## src/rtl/ac_pkg.sv

```systemverilog
// Shared constants and FSM encoding for the Aho-Corasick table builders.
package ac_pkg;

  localparam int STATE_W    = 8;
  localparam int CHAR_W     = 4;
  localparam int ROOT_STATE = 0;
  localparam int NO_TRANS   = 0;

  typedef enum logic [2:0] {
    S_IDLE,
    S_CLEAR,
    S_ACCEPT,
    S_WAIT,
    S_DECIDE,
    S_MARK,
    S_DRAIN
  } ac_state_e;

endpackage

```

## src/rtl/ac_clear_counter.sv

```systemverilog
// Address sweep 0..2**ADDR_W-1 used to zero a table; done marks the final address.
module ac_clear_counter #(
  parameter int ADDR_W = 12
) (
  input  logic              clk,
  input  logic              rst_n,
  input  logic              start,
  output logic [ADDR_W-1:0] addr,
  output logic              active,
  output logic              done
);

  always_ff @(posedge clk) begin
    if (!rst_n) begin
      addr   <= '0;
      active <= 1'b0;
    end else if (start) begin
      addr   <= '0;
      active <= 1'b1;
    end else if (active) begin
      addr <= addr + 1'b1;
      if (addr == '1) active <= 1'b0;
    end
  end

  assign done = active && (addr == '1);

endmodule

```

## src/rtl/ac_goto_builder.sv

```systemverilog
// Aho-Corasick goto/match table writer: streams pattern characters and grows the trie.
module ac_goto_builder #(
  parameter int STATE_W    = ac_pkg::STATE_W,
  parameter int CHAR_W     = ac_pkg::CHAR_W,
  parameter int MAX_STATES = 256
) (
  input  logic                      CLK,
  input  logic                      RST,
  input  logic                      START,
  input  logic                      CHAR_VALID,
  output logic                      CHAR_READY,
  input  logic [CHAR_W-1:0]         CHAR,
  input  logic                      CHAR_LAST,
  output logic [STATE_W+CHAR_W-1:0] G_ADDR,
  output logic                      G_WE,
  output logic [STATE_W-1:0]        G_WDATA,
  input  logic [STATE_W-1:0]        G_RDATA,
  output logic [STATE_W-1:0]        M_ADDR,
  output logic                      M_WE,
  output logic                      M_WDATA,
  output logic                      BUSY,
  output logic                      PATTERN_DONE,
  output logic                      OVERFLOW,
  output logic [STATE_W:0]          NUM_STATES
);

  import ac_pkg::*;

  localparam int ADDR_W = STATE_W + CHAR_W;
  localparam int NS_W   = STATE_W + 1;
  localparam logic [NS_W-1:0]    MAX_NS = NS_W'(MAX_STATES);
  localparam logic [STATE_W-1:0] ROOT   = STATE_W'(ROOT_STATE);
  localparam logic [STATE_W-1:0] NONE   = STATE_W'(NO_TRANS);

  ac_state_e          state, state_d;
  logic [STATE_W-1:0] cur, cur_d;
  logic [NS_W-1:0]    next_free, next_free_d;
  logic [ADDR_W-1:0]  addr_q, addr_d;
  logic               last_q, last_d;
  logic               ovf, ovf_d;

  logic               clr_start;
  logic [ADDR_W-1:0]  clr_addr;
  logic               clr_active;
  logic               clr_done;

  ac_clear_counter #(.ADDR_W(ADDR_W)) u_clear (
    .clk    (CLK),
    .rst_n  (RST),
    .start  (clr_start),
    .addr   (clr_addr),
    .active (clr_active),
    .done   (clr_done)
  );

  always_comb begin
    state_d      = state;
    cur_d        = cur;
    next_free_d  = next_free;
    addr_d       = addr_q;
    last_d       = last_q;
    ovf_d        = ovf;
    clr_start    = 1'b0;
    CHAR_READY   = 1'b0;
    G_ADDR       = '0;
    G_WE         = 1'b0;
    G_WDATA      = '0;
    M_ADDR       = '0;
    M_WE         = 1'b0;
    M_WDATA      = 1'b0;
    BUSY         = 1'b0;
    PATTERN_DONE = 1'b0;

    case (state)
      S_IDLE: begin
        if (START) begin
          clr_start = 1'b1;
          ovf_d     = 1'b0;
          state_d   = S_CLEAR;
        end
      end
      S_CLEAR: begin
        BUSY   = 1'b1;
        G_WE   = clr_active;
        G_ADDR = clr_addr;
        M_WE   = clr_active && (clr_addr[ADDR_W-1:STATE_W] == '0);
        M_ADDR = clr_addr[STATE_W-1:0];
        if (clr_done) begin
          cur_d       = ROOT;
          next_free_d = NS_W'(1);
          ovf_d       = 1'b0;
          state_d     = S_ACCEPT;
        end
      end
      S_ACCEPT: begin
        // READY is withheld on a START cycle so no character is lost to the restart
        if (START) begin
          clr_start = 1'b1;
          ovf_d     = 1'b0;
          state_d   = S_CLEAR;
        end else begin
          CHAR_READY = 1'b1;
          G_ADDR     = {cur, CHAR};
          if (CHAR_VALID) begin
            addr_d  = {cur, CHAR};
            last_d  = CHAR_LAST;
            state_d = S_WAIT;
          end
        end
      end
      S_WAIT: begin
        BUSY    = 1'b1;
        G_ADDR  = addr_q;
        state_d = S_DECIDE;
      end
      S_DECIDE: begin
        BUSY   = 1'b1;
        G_ADDR = addr_q;
        if (G_RDATA != NONE) begin
          cur_d   = G_RDATA;
          state_d = last_q ? S_MARK : S_ACCEPT;
        end else if (next_free < MAX_NS) begin
          G_WE        = 1'b1;
          G_WDATA     = next_free[STATE_W-1:0];
          cur_d       = next_free[STATE_W-1:0];
          next_free_d = next_free + 1'b1;
          state_d     = last_q ? S_MARK : S_ACCEPT;
        end else begin
          // An overflowing last character already ends its pattern: nothing left to drain
          ovf_d   = 1'b1;
          cur_d   = ROOT;
          state_d = last_q ? S_ACCEPT : S_DRAIN;
        end
      end
      S_MARK: begin
        BUSY         = 1'b1;
        M_WE         = 1'b1;
        M_ADDR       = cur;
        M_WDATA      = 1'b1;
        PATTERN_DONE = 1'b1;
        cur_d        = ROOT;
        state_d      = S_ACCEPT;
      end
      S_DRAIN: begin
        CHAR_READY = 1'b1;
        if (CHAR_VALID && CHAR_LAST) state_d = S_ACCEPT;
      end
      default: state_d = S_IDLE;
    endcase
  end

  always_ff @(posedge CLK) begin
    if (!RST) begin
      state     <= S_IDLE;
      cur       <= ROOT;
      next_free <= NS_W'(1);
      addr_q    <= '0;
      last_q    <= 1'b0;
      ovf       <= 1'b0;
    end else begin
      state     <= state_d;
      cur       <= cur_d;
      next_free <= next_free_d;
      addr_q    <= addr_d;
      last_q    <= last_d;
      ovf       <= ovf_d;
    end
  end

  assign OVERFLOW   = ovf;
  assign NUM_STATES = next_free;

endmodule

```

## config.mk

```make
export PLATFORM = ihp-sg13g2
export DESIGN_NAME = ac_goto_builder
export DESIGN_NICKNAME = d
export VERILOG_FILES = /design/src/rtl/ac_pkg.sv /design/src/rtl/ac_clear_counter.sv /design/src/rtl/ac_goto_builder.sv
export SDC_FILE = /design/constraint.sdc
export NUM_CORES = 1
export LEC_CHECK = 0
export ABC_AREA = 1
export BUFFER_PORTS_ARGS = -buffer_cell sg13g2_buf_2
export CORE_MARGIN = 22
export CORE_UTILIZATION = 25
export DETAILED_ROUTE_END_ITERATION = 8
export PLACE_DENSITY = 0.47
export SLEW_MARGIN = 40
export SYNTH_ARGS = -nofsm -noshare
export SYNTH_HDL_FRONTEND = slang
export SYNTH_SLANG_ARGS = --single-unit
```

## constraint.sdc

```tcl
create_clock -name CLK -period 2.1 [get_ports CLK]
set_clock_uncertainty 0.15 [all_clocks]
set_input_delay 0.105 -clock CLK [delete_from_list [all_inputs] [get_ports CLK]]
set_output_delay 0.105 -clock CLK [all_outputs]
set_load 0.02 [all_outputs]
```

==> impl_results.md, run 1 <==
- Sw frac: 0.298
- # IOs: 61
- Largest net degree at the start of global routing: 9
- DRT Wirelength: 12.2 mm
- Yosys top cell area share: 0.445
- Seq pwr share: 0.516
- Comb power frac: 0.296
- DRT iter0 DRCs: 79
- Total track usage: 0.0471
- Synth area leader: dfrbpq_1
- Endpoints failing hold: 0
- Proportion of layout cells with a drive suffix above 1: 0.166
- Post-Place Setup Slack: 0.182 ns
- Die height: 188 um
- P_leak: 861 nW
- PD cells: 457 nW/um^2
- CTS tree: done
- Register area share after synthesis: 0.445
- Yosys reg bits: 47
- Slew Limit Fails: 0
- Num CTS Buffers: 9
- Fin crit share: 0.871
- Core area: 20100 um^2
- Initial antenna violation count: 0
- Reg2reg path depth: 12
- Tmin final: 1.83 ns
- Final Setup Violations: 0
- Ys Warns: 1
- Die W: 188 um
- Worst hold stages: 3
- Hold path endpoint: last_q$_SDFFE_PN0P_
- Vias per inst: 5.21
- Total global routing overflow: 0
- Clk sinks: 47
- Cell Rows: 37
- Vias post-DR: 2760
- Starting Density: 0.258
- Unrepaired setup endpoints after global routing: false
- Clk slew on worst S/H paths: 0.03 ns
- Port bufs: 60
- Worst-Skew Late Latency: 0.18 ns
- Tap Cells: 0
- Kind of end point of the critical path: flip-flop
- Avg Cell Area, Syn: 13.1 um^2
- Cell Area, Synth: 5170 um^2
- NumNets Final: 548
- Crit path max fanout: 5
- Max-cap viol count: 0
- Hpwl dp: 10.1 mm
- Hold Startpoint: CHAR_VALID
- H-tree depth: 3
- Internal power: 2.04 mW
- R2R Setup Slk: 0.27 ns
- Slew headroom: 0.852
- CP Data Required Time: 2.01 ns
- # DRC: 0
- Top post-synthesis cells by area: dfrbpq_1 (45%), nand2_1 (11%), a21oi_1 (7.0%), nor2_1 (6.6%), inv_1 (5.9%)
- Final GP Congestion: 0.549
- Ant. Diodes: 0
- Max-fanout violation count: 0
- Commonest non-fill, non-tap cell in the layout: nand2_1
- Worst-margin pin slew: 0.370 ns
- Peak VDD IR: 3690 uV
- Netlist cell types: 24
- Avg WL per Cell: 23.0 um
- First-pass GRT wire length: 18.8 mm
- Final Util: 0.317
- Net Sw Power: 0.865 mW
- Worst EP arrival: 1.74 ns
- Maximum root-to-sink buffer count: 2
- Clock network fraction of total power: 0.188
- Clock root buffer: buf_8
- Slack of the critical path: 0.272 ns
- Hold Crit Class: in2reg
- Drt pass-1 iters: 4
- Setup TNS: 0 ns
- Startpoint Class: flip-flop
- Fmax: 547 MHz
- Cells after synthesis: 396
- RR Endpoint: NUM_STATES[7]$_SDFFE_PN0P_
- Layout area overhead: 22.9%
- Vias in the first global route: 2931
- Status: finished clean
- Antenna Violating Nets Remaining: 0
- Crit Path Class: reg2reg
- Post-cts sizing count: 0
- Reg-to-Reg Start: u_clear.addr[0]$_SDFFE_PP0P_
- Commonest non-fill, non-tap cells in the layout: nand2_1 (75), buf_2 (60), inv_1 (57)
- Full die area: 35300 um^2
area by class of cell:
class | instances | area (um^2)
tie | 47 | 341
inverter | 56 | 305
clock inverter | 1 | 5.44
timing repair buffer | 95 | 853
clock buffer | 9 | 212
multi-input combinational | 275 | 2340
sequential | 47 | 2300
fill | 1438 | 13700
power groups by stage:
stage	Combinational [mW]	Clock, mW	Sequential [mW]
2_1_floorplan	0.598	0	1.53
3_5_place_dp	0.840	0	1.52
3_3_place_gp	0.844	0	1.52
6_report	0.861	0.547	1.50
5_1_grt	0.970	0.605	1.52
4_1_cts	0.852	0.570	1.51
through the flow:
stage / hold WS (ns) / cells / instance area, um^2 / total power, mW
floorplan: 0.0949 / 442 / 5510 / 2.13
global placement: 0.127 / 509 / 6010 / 2.36
detailed placement: 0.129 / 509 / 6010 / 2.36
CTS: 0.0117 / 525 / 6320 / 2.93
global route: 0.0173 / 530 / 6360 / 3.09
finish: 0.0147 / 530 / 6360 / 2.91
routing by layer:
metal | routed length, um | part of all wire | vias to the layer above | global-route usage
Metal5 | 0 | 0 | - | 0
Metal4 | 102 | 0.0084 | 0 | 0
Metal3 | 6060 | 0.50 | 28 | 0.0853
Metal2 | 6000 | 0.49 | 1202 | 0.105
Metal1 | - | - | 1530 | -
critical path: stages, from the launching register on:
cell and delay, ns:
dfrbpq_1 0.21, nand2_2 0.07, nor2_2 0.07, nand3_1 0.19, nor3_2 0.18, nand3_1 0.18, nand2_2 0.10, nand3_1 0.19
buf_1 0.12, buf_1 0.12, nand2_2 0.05, nand2_2 0.05, nor2_2 0.04
synthesized netlist by cell type:
| library cell | count |
|---|---|
| a21oi_1 | 40 |
| a21oi_2 | 4 |
| a22oi_1 | 1 |
| and2_1 | 1 |
| buf_1 | 12 |
| buf_16 | 1 |
| buf_4 | 1 |
| buf_8 | 3 |
| dfrbpq_1 | 47 |
| inv_1 | 56 |
| nand2_1 | 75 |
| nand2_2 | 8 |
| nand2b_1 | 2 |
| nand3_1 | 29 |
| nand4_1 | 1 |
| nor2_1 | 47 |
| nor2_2 | 3 |
| nor2b_1 | 3 |
| nor2b_2 | 3 |
| nor3_1 | 22 |
| nor3_2 | 1 |
| nor4_1 | 2 |
| o21ai_1 | 33 |
| tiehi | 1 |
registers in the layout (all words and copies together) (netlist names):
| name | cells |
|---|---|
| NUM_STATES | 9 |
| state | 3 |
| cur | 8 |
| u_clear.addr | 12 |
| addr_q | 12 |
| last_q | 1 |
| OVERFLOW | 1 |
| u_clear.active | 1 |
timing repair:
| item | 4_1_cts | 5_1_grt |
|---|---|---|
| endpoints found under the setup margin | 0 | 1 |
| setup buffers | 0 | 5 |
| hold buffers | 6 | 0 |
| hold endpoints to repair | 9 | 0 |
how the worst max path moves through the flow:
stage                                      start                         end  slack [ns]  cells past startpoint
global placement    u_clear.addr[1]$_SDFFE_PP0P_  NUM_STATES[2]$_SDFFE_PN0P_        0.26                     11
global route        u_clear.addr[0]$_SDFFE_PP0P_  NUM_STATES[2]$_SDFFE_PN0P_        0.09                     11
floorplan           u_clear.addr[0]$_SDFFE_PP0P_  NUM_STATES[8]$_SDFFE_PN0P_        0.63                     11
finish              u_clear.addr[0]$_SDFFE_PP0P_  NUM_STATES[7]$_SDFFE_PN0P_        0.27                     12
CTS                 u_clear.addr[0]$_SDFFE_PP0P_  NUM_STATES[4]$_SDFFE_PN0P_        0.18                     11
detailed placement  u_clear.addr[0]$_SDFFE_PP0P_  NUM_STATES[4]$_SDFFE_PN0P_        0.18                     11
cell families after synthesis:
logic type      share of synthesized area
simple gates                        0.311
flops                               0.445
compound gates                      0.141
buf+inv                             0.101
other cells                       0.00140
(Power assumes the default switching activity.)
==> inputs of run 2 (changes only) <==
--- a/config.mk
+++ b/config.mk
@@ -9,3 +9,3 @@
 export BUFFER_PORTS_ARGS = -buffer_cell sg13g2_buf_2
-export CORE_MARGIN = 22
+export CORE_MARGIN = 30
 export CORE_UTILIZATION = 25
--- a/constraint.sdc
+++ b/constraint.sdc
@@ -4,2 +4,2 @@
 set_output_delay 0.105 -clock CLK [all_outputs]
-set_load 0.02 [all_outputs]
+set_load 0.05 [all_outputs]
==> impl_results.md, run 2 (synthesis results as in run 1) <==
- Cell Rows: 37 (unchanged)
- Core area: 20100 um^2 (unchanged)
- DRT iter0 DRCs: 106 (was 79)
- Commonest non-fill, non-tap cell in the layout: nand2_1 (unchanged)
- Worst-margin pin slew: 0.381 ns (was 0.370 ns)
- Fin crit share: 0.885 (was 0.871)
- Total track usage: 0.0416 (was 0.0471)
- Status: finished clean (unchanged)
- Hpwl dp: 10.7 mm (was 10.1 mm)
- Worst EP arrival: 1.76 ns (was 1.74 ns)
- Worst-Skew Late Latency: 0.17 ns (was 0.18 ns)
- Peak VDD IR: 5280 uV (was 3690 uV)
- Starting Density: 0.258 (unchanged)
- Placed cell count: 508 (was 509)
- CTS tree: done (unchanged)
- Tap Cells: 0 (unchanged)
- Avg WL per Cell: 24.3 um (was 23.0 um)
- Kind of end point of the critical path: flip-flop (unchanged)
- Hold Crit Class: in2reg (unchanged)
- DRT Wirelength: 12.7 mm (was 12.2 mm)
- P_leak: 875 nW (was 861 nW)
- Final Non-Filler Cells: 523 (was 530)
- Slew headroom: 0.848 (was 0.852)
- Endpoints failing hold: 0 (unchanged)
- Proportion of layout cells with a drive suffix above 1: 0.168 (was 0.166)
- Die height: 204 um (was 188 um)
- First-pass GRT wire length: 19.5 mm (was 18.8 mm)
- Unrepaired setup endpoints after global routing: false (unchanged)
- Hold slack: 0.0179 ns (was 0.0147 ns)
- CP Data Required Time: 2.01 ns (about the same)
- Max-cap viol count: 0 (unchanged)
- Layout area overhead: 21.8% (was 22.9%)
- NumNets Final: 541 (was 548)
- Startpoint Class: flip-flop (unchanged)
- H-tree depth: 3 (unchanged)
- Total global routing overflow: 0 (unchanged)
- Max-fanout violation count: 0 (unchanged)
- Maximum root-to-sink buffer count: 2 (unchanged)
- Commonest non-fill, non-tap cells in the layout: nand2_1 (75), buf_2 (60), inv_1 (57) (unchanged)
- Full die area: 41600 um^2 (was 35300 um^2)
- Die W: 204 um (was 188 um)
- Crit path max fanout: 8 (was 5)
- # DRC: 0 (unchanged)
- Final Setup Violations: 0 (unchanged)
- Crit Path Class: reg2reg (unchanged)
- Initial antenna violation count: 0 (unchanged)
- Setup TNS: 0 ns (unchanged)
- Clock root buffer: buf_8 (unchanged)
- Vias post-DR: 2772 (was 2760)
- Ant. Diodes: 0 (unchanged)
- Post-cts sizing count: 0 (unchanged)
- Num CTS Buffers: 9 (unchanged)
- Vias per inst: 5.30 (was 5.21)
- Post-CTS setup buffers: 0 (unchanged)
- Clk slew on worst S/H paths: 0.03 ns (about the same)
- Drt pass-1 iters: 4 (unchanged)
- Antenna Violating Nets Remaining: 0 (unchanged)
- Clk sinks: 47 (unchanged)
- Largest net degree at the start of global routing: 9 (unchanged)
- Tmin final: 1.86 ns (was 1.83 ns)
- PD cells: 481 nW/um^2 (was 457 nW/um^2)
- Final GP Congestion: 0.527 (was 0.549)
- # IOs: 61 (unchanged)
- Fmax: 538 MHz (was 547 MHz)
- Vias in the first global route: 2939 (was 2931)
- Slew Limit Fails: 0 (unchanged)
- Port bufs: 60 (unchanged)
run 2: changes by cell type in the layout (fill, tap and decap cells not counted):
cell           delta
buf_1             -6
dlygate4sd3_1     -1
run 2: path summary, 6_finish.rpt:
kind,to,from,slack [ns],depth (start not counted)
max,NUM_STATES[1]$_SDFFE_PN0P_,u_clear.addr[0]$_SDFFE_PP0P_,0.24,11
min,last_q$_SDFFE_PN0P_,CHAR_LAST,0.02,3
max reg2reg,NUM_STATES[1]$_SDFFE_PN0P_,u_clear.addr[0]$_SDFFE_PP0P_,0.24,11
min reg2reg,addr_q[10]$_SDFFE_PN0P_,addr_q[10]$_SDFFE_PN0P_,0.14,2
run 2: layer usage:
layer   up-vias  track usage  wire, um
Metal4        0            0        91
Metal2     1238       0.0947      6430
Metal1     1512            -         -
Metal5        -            0         0
Metal3       22       0.0738      6190
run 2: layout make-up:
cell class	count	area (um^2)
multi-input combinational	275	2340
clock inverter	1	5.44
clock buffer	9	212
fill	1401	13800
inverter	56	305
timing repair buffer	88	793
sequential	47	2300
tie	47	341
run 2: timing repair:
action | CTS | global route
hold buffers | 5 | 0
hold endpoints to repair | 6 | 0
setup endpoints to repair | 0 | 0
run 2: power breakdown:
part	switching [mW]	total [mW]	internal, mW
clock network	0.236	0.554	0.317
logic	0.680	0.977	0.297
registers	0.0846	1.50	1.41
total	1.00	3.03	2.03
run 2: worst max-delay path, stage by stage (launching register included):
cell      delay, ns
dfrbpq_1       0.21
nand2_2        0.08
nor2_2         0.08
nand3_1        0.19
nor3_2         0.18
nand3_1        0.19
nand2_2        0.10
nand3_1        0.19
buf_1          0.21
nand2_1        0.06
nand2_1        0.05
nor2_1         0.05
run 2: stage by stage:
| stage | total power [mW] | util | worst slack (ns) | area, um^2 |
|---|---|---|---|---|
| finish | 3.03 | 0.314 | 0.242 | 6300 |
| floorplan | 2.27 | - | 0.313 | 5510 |
| detailed placement | 2.50 | 0.299 | 0.253 | 6000 |
| CTS | 3.07 | 0.314 | 0.213 | 6300 |
| global placement | 2.50 | 0.299 | 0.308 | 6000 |
| global route | 3.22 | 0.314 | 0.0188 | 6300 |
==> inputs of run 3 (changes only) <==
Settings changed: ABC_CLOCK_PERIOD_IN_PS set to 2100, REMOVE_ABC_BUFFERS set to 1.
==> impl_results.md, run 3 (synthesis results as in run 1) <==
- Final GP Congestion: 0.545 (was 0.527)
- CP Data Required Time: 1.85 ns (was 2.01 ns)
- Placed cell count: 509 (was 508)
- Avg WL per Cell: 24.0 um (was 24.3 um)
- Drt pass-1 iters: 4 (unchanged)
- Clock root buffer: buf_8 (unchanged)
- Initial antenna violation count: 0 (unchanged)
- Total track usage: 0.0415 (was 0.0416)
- Hpwl dp: 10.6 mm (was 10.7 mm)
- Starting Density: 0.258 (unchanged)
- DRT Wirelength: 12.6 mm (was 12.7 mm)
- Footprint of the multi-input gates: 2340 um^2 (unchanged)
- Tap Cells: 0 (unchanged)
- Clk sinks: 47 (unchanged)
- Full die area: 41600 um^2 (unchanged)
- Commonest non-fill, non-tap cell in the layout: nand2_1 (unchanged)
- Final Non-Filler Cells: 527 (was 523)
- Endpoints failing hold: 0 (unchanged)
- DR WL Metal3: 6.46 mm (was 6.19 mm)
- Sw frac: 0.329 (was 0.330)
- Antenna Violating Nets Remaining: 0 (unchanged)
- Slack of the critical path: 0.217 ns (was 0.242 ns)
- Worst path bufs/invs: 5 (was 1)
- R2R Setup Slk: 0.28 ns (was 0.24 ns)
- NumNets Final: 545 (was 541)
- CP peak stage delay: 0.23 ns (was 0.21 ns)
- Slowest library cell on the worst path: dfrbpq_1 (unchanged)
- Layout area overhead: 22.6% (was 21.8%)
- Worst EP arrival: 1.63 ns (was 1.76 ns)
- Delay-heaviest family, CP: buffers and inverters (was simple AND/OR/NAND/NOR gates)
- RR Endpoint: NUM_STATES[4]$_SDFFE_PN0P_ (was NUM_STATES[1]$_SDFFE_PN0P_)
- Hold path endpoint: cur[1]$_SDFFE_PN0P_ (was last_q$_SDFFE_PN0P_)
- Cell Rows: 37 (unchanged)
- Unrepaired setup endpoints after global routing: false (unchanged)
- Maximum root-to-sink buffer count: 2 (unchanged)
- Max-cap viol count: 0 (unchanged)
- First-pass GRT wire length: 19.6 mm (was 19.5 mm)
- Vias per inst: 5.22 (was 5.30)
- Worst-Skew Late Latency: 0.17 ns (about the same)
- Num CTS Buffers: 9 (unchanged)
- Cell Chain, Critical Path: inv_1 -> nor2_1 -> inv_1 -> nor2_2 -> buf_1 -> buf_1 -> nand2_1 -> o21ai_1 -> buf_2 (was nand2_2 -> nor2_2 -> nand3_1 -> nor3_2 -> nand3_1 -> nand2_2 -> nand3_1 -> buf_1 -> nand2_1 -> nand2_1 -> nor2_1)
- Crit Path Class: reg2out (was reg2reg)
- Hold Crit Class: in2reg (unchanged)
- Proportion of layout cells with a drive suffix above 1: 0.169 (was 0.168)
- # IOs: 61 (unchanged)
- Layout fillers: 1424 (was 1401)
- Largest net degree at the start of global routing: 9 (unchanged)
- Fmax: 531 MHz (was 538 MHz)
- Status: finished clean (unchanged)
- Seq pwr share: 0.492 (was 0.495)
- Metal4 wire length: 170 um (was 91 um)
- Clock network fraction of total power: 0.180 (was 0.183)
- Kind of end point of the critical path: output pin (was flip-flop)
- Worst-margin pin slew: 0.427 ns (was 0.381 ns)
- Hold slack: 0.0152 ns (was 0.0179 ns)
- Final Setup Violations: 0 (unchanged)
- Comb power frac: 0.328 (was 0.323)
- Net Sw Power: 1.00 mW (about the same)
- Core area: 20100 um^2 (unchanged)
- Crit path max fanout: 8 (unchanged)
- Internal power: 2.04 mW (was 2.03 mW)
- Ant. Diodes: 0 (unchanged)
- Fin crit share: 0.897 (was 0.885)
- Tmin final: 1.88 ns (was 1.86 ns)
- FF+latch area: 2300 um^2 (unchanged)
- Peak VDD IR: 3830 uV (was 5280 uV)
- # DRC: 0 (unchanged)
- Vias in the first global route: 2951 (was 2939)
- Clk slew on worst S/H paths: 0.03 ns (about the same)
- Slew headroom: 0.830 (was 0.848)
- Reg2reg path depth: 11 (unchanged)
- Die height: 204 um (unchanged)
- Vias post-DR: 2749 (was 2772)
- Total global routing overflow: 0 (unchanged)
- Commonest non-fill, non-tap cells in the layout: nand2_1 (75), buf_2 (61), inv_1 (57) (was nand2_1 (75), buf_2 (60), inv_1 (57))
- Placed cell areas: 6010 um^2 (was 6000 um^2)
- H-tree depth: 3 (unchanged)
- Total power: 3.04 mW (was 3.03 mW)
- Max-fanout violation count: 0 (unchanged)
- DRT iter0 DRCs: 63 (was 106)
- Startpoint Class: flip-flop (unchanged)
- Port bufs: 60 (unchanged)
- Die W: 204 um (unchanged)
- Post-Place Setup Slack: 0.180 ns (was 0.253 ns)
- Hold Startpoint: G_RDATA[1] (was CHAR_LAST)
- P_leak: 869 nW (was 875 nW)
- PD cells: 480 nW/um^2 (was 481 nW/um^2)
- Slew Limit Fails: 0 (unchanged)
- Design Area, Final: 6340 um^2 (was 6300 um^2)
- CTS tree: done (unchanged)
- Worst hold stages: 3 (unchanged)
- Metal2 WL: 6.01 mm (was 6.43 mm)
- Reg-to-Reg Start: u_clear.addr[0]$_SDFFE_PP0P_ (unchanged)
## run 3: cell types whose count changed in the layout (fill, tap and decap cells not counted)
cell / previous run / this run
buf_2: 60 / 61
buf_1: 23 / 25
dlygate4sd3_1: 5 / 6
## run 3: worst register-to-register path: cells and delay by family (launching register included)
kind	cells	stage delay [ns]
and+or+nand+nor	10	1.18
DFF	1	0.21
buffers and inverters	1	0.17
## run 3: routing by layer
metal / vias to the layer above / GRT usage / part of all wire
Metal2: 1199 / 0.0903 / 0.48
Metal5: - / 0 / 0
Metal1: 1522 / - / -
Metal3: 28 / 0.0768 / 0.51
Metal4: 0 / 0 / 0.013
## run 3: what timing repair did
item,CTS,global route
setup buffers,0,2
endpoints found under the setup margin,0,7
hold endpoints to repair,8,0
gates resized for setup,0,0
hold buffers,6,0
## run 3: cell type report
type / count / area share
multi-input cells: 275 / 0.369
inverters: 56 / 0.0481
clock inverters: 1 / 0.000859
repair buffers: 92 / 0.131
clock buffers: 9 / 0.0335
flip-flops and latches: 47 / 0.363
tie cells: 47 / 0.0538
## run 3: how the worst max path moves through the flow
stage	startpoint	endpoint	cells past startpoint
after floorplan	state[2]$_SDFFE_PN0P_	cur[0]$_SDFFE_PN0P_	6
after global placement	u_clear.addr[0]$_SDFFE_PP0P_	NUM_STATES[2]$_SDFFE_PN0P_	11
after detailed placement	u_clear.addr[0]$_SDFFE_PP0P_	NUM_STATES[4]$_SDFFE_PN0P_	11
after CTS	u_clear.addr[0]$_SDFFE_PP0P_	NUM_STATES[4]$_SDFFE_PN0P_	11
after global routing	state[2]$_SDFFE_PN0P_	G_ADDR[9]	8
final	state[0]$_SDFFE_PN0P_	M_ADDR[6]	9
## run 3: per-stage QoR
step,util,TNS (ns)
2_1_floorplan,-,-3.27
3_3_place_gp,0.299,0
3_5_place_dp,0.299,0
4_1_cts,0.315,0
5_1_grt,0.316,0
6_report,0.316,0
## run 3: power groups by stage
| stage | Sequential (mW) | Clock, mW | Combinational, mW |
|---|---|---|---|
| final | 1.50 | 0.548 | 0.998 |
| after global routing | 1.51 | 0.601 | 1.11 |
| after CTS | 1.50 | 0.570 | 1.00 |
| after detailed placement | 1.51 | 0 | 0.991 |
| after global placement | 1.51 | 0 | 0.996 |
| after floorplan | 1.62 | 0 | 0.563 |
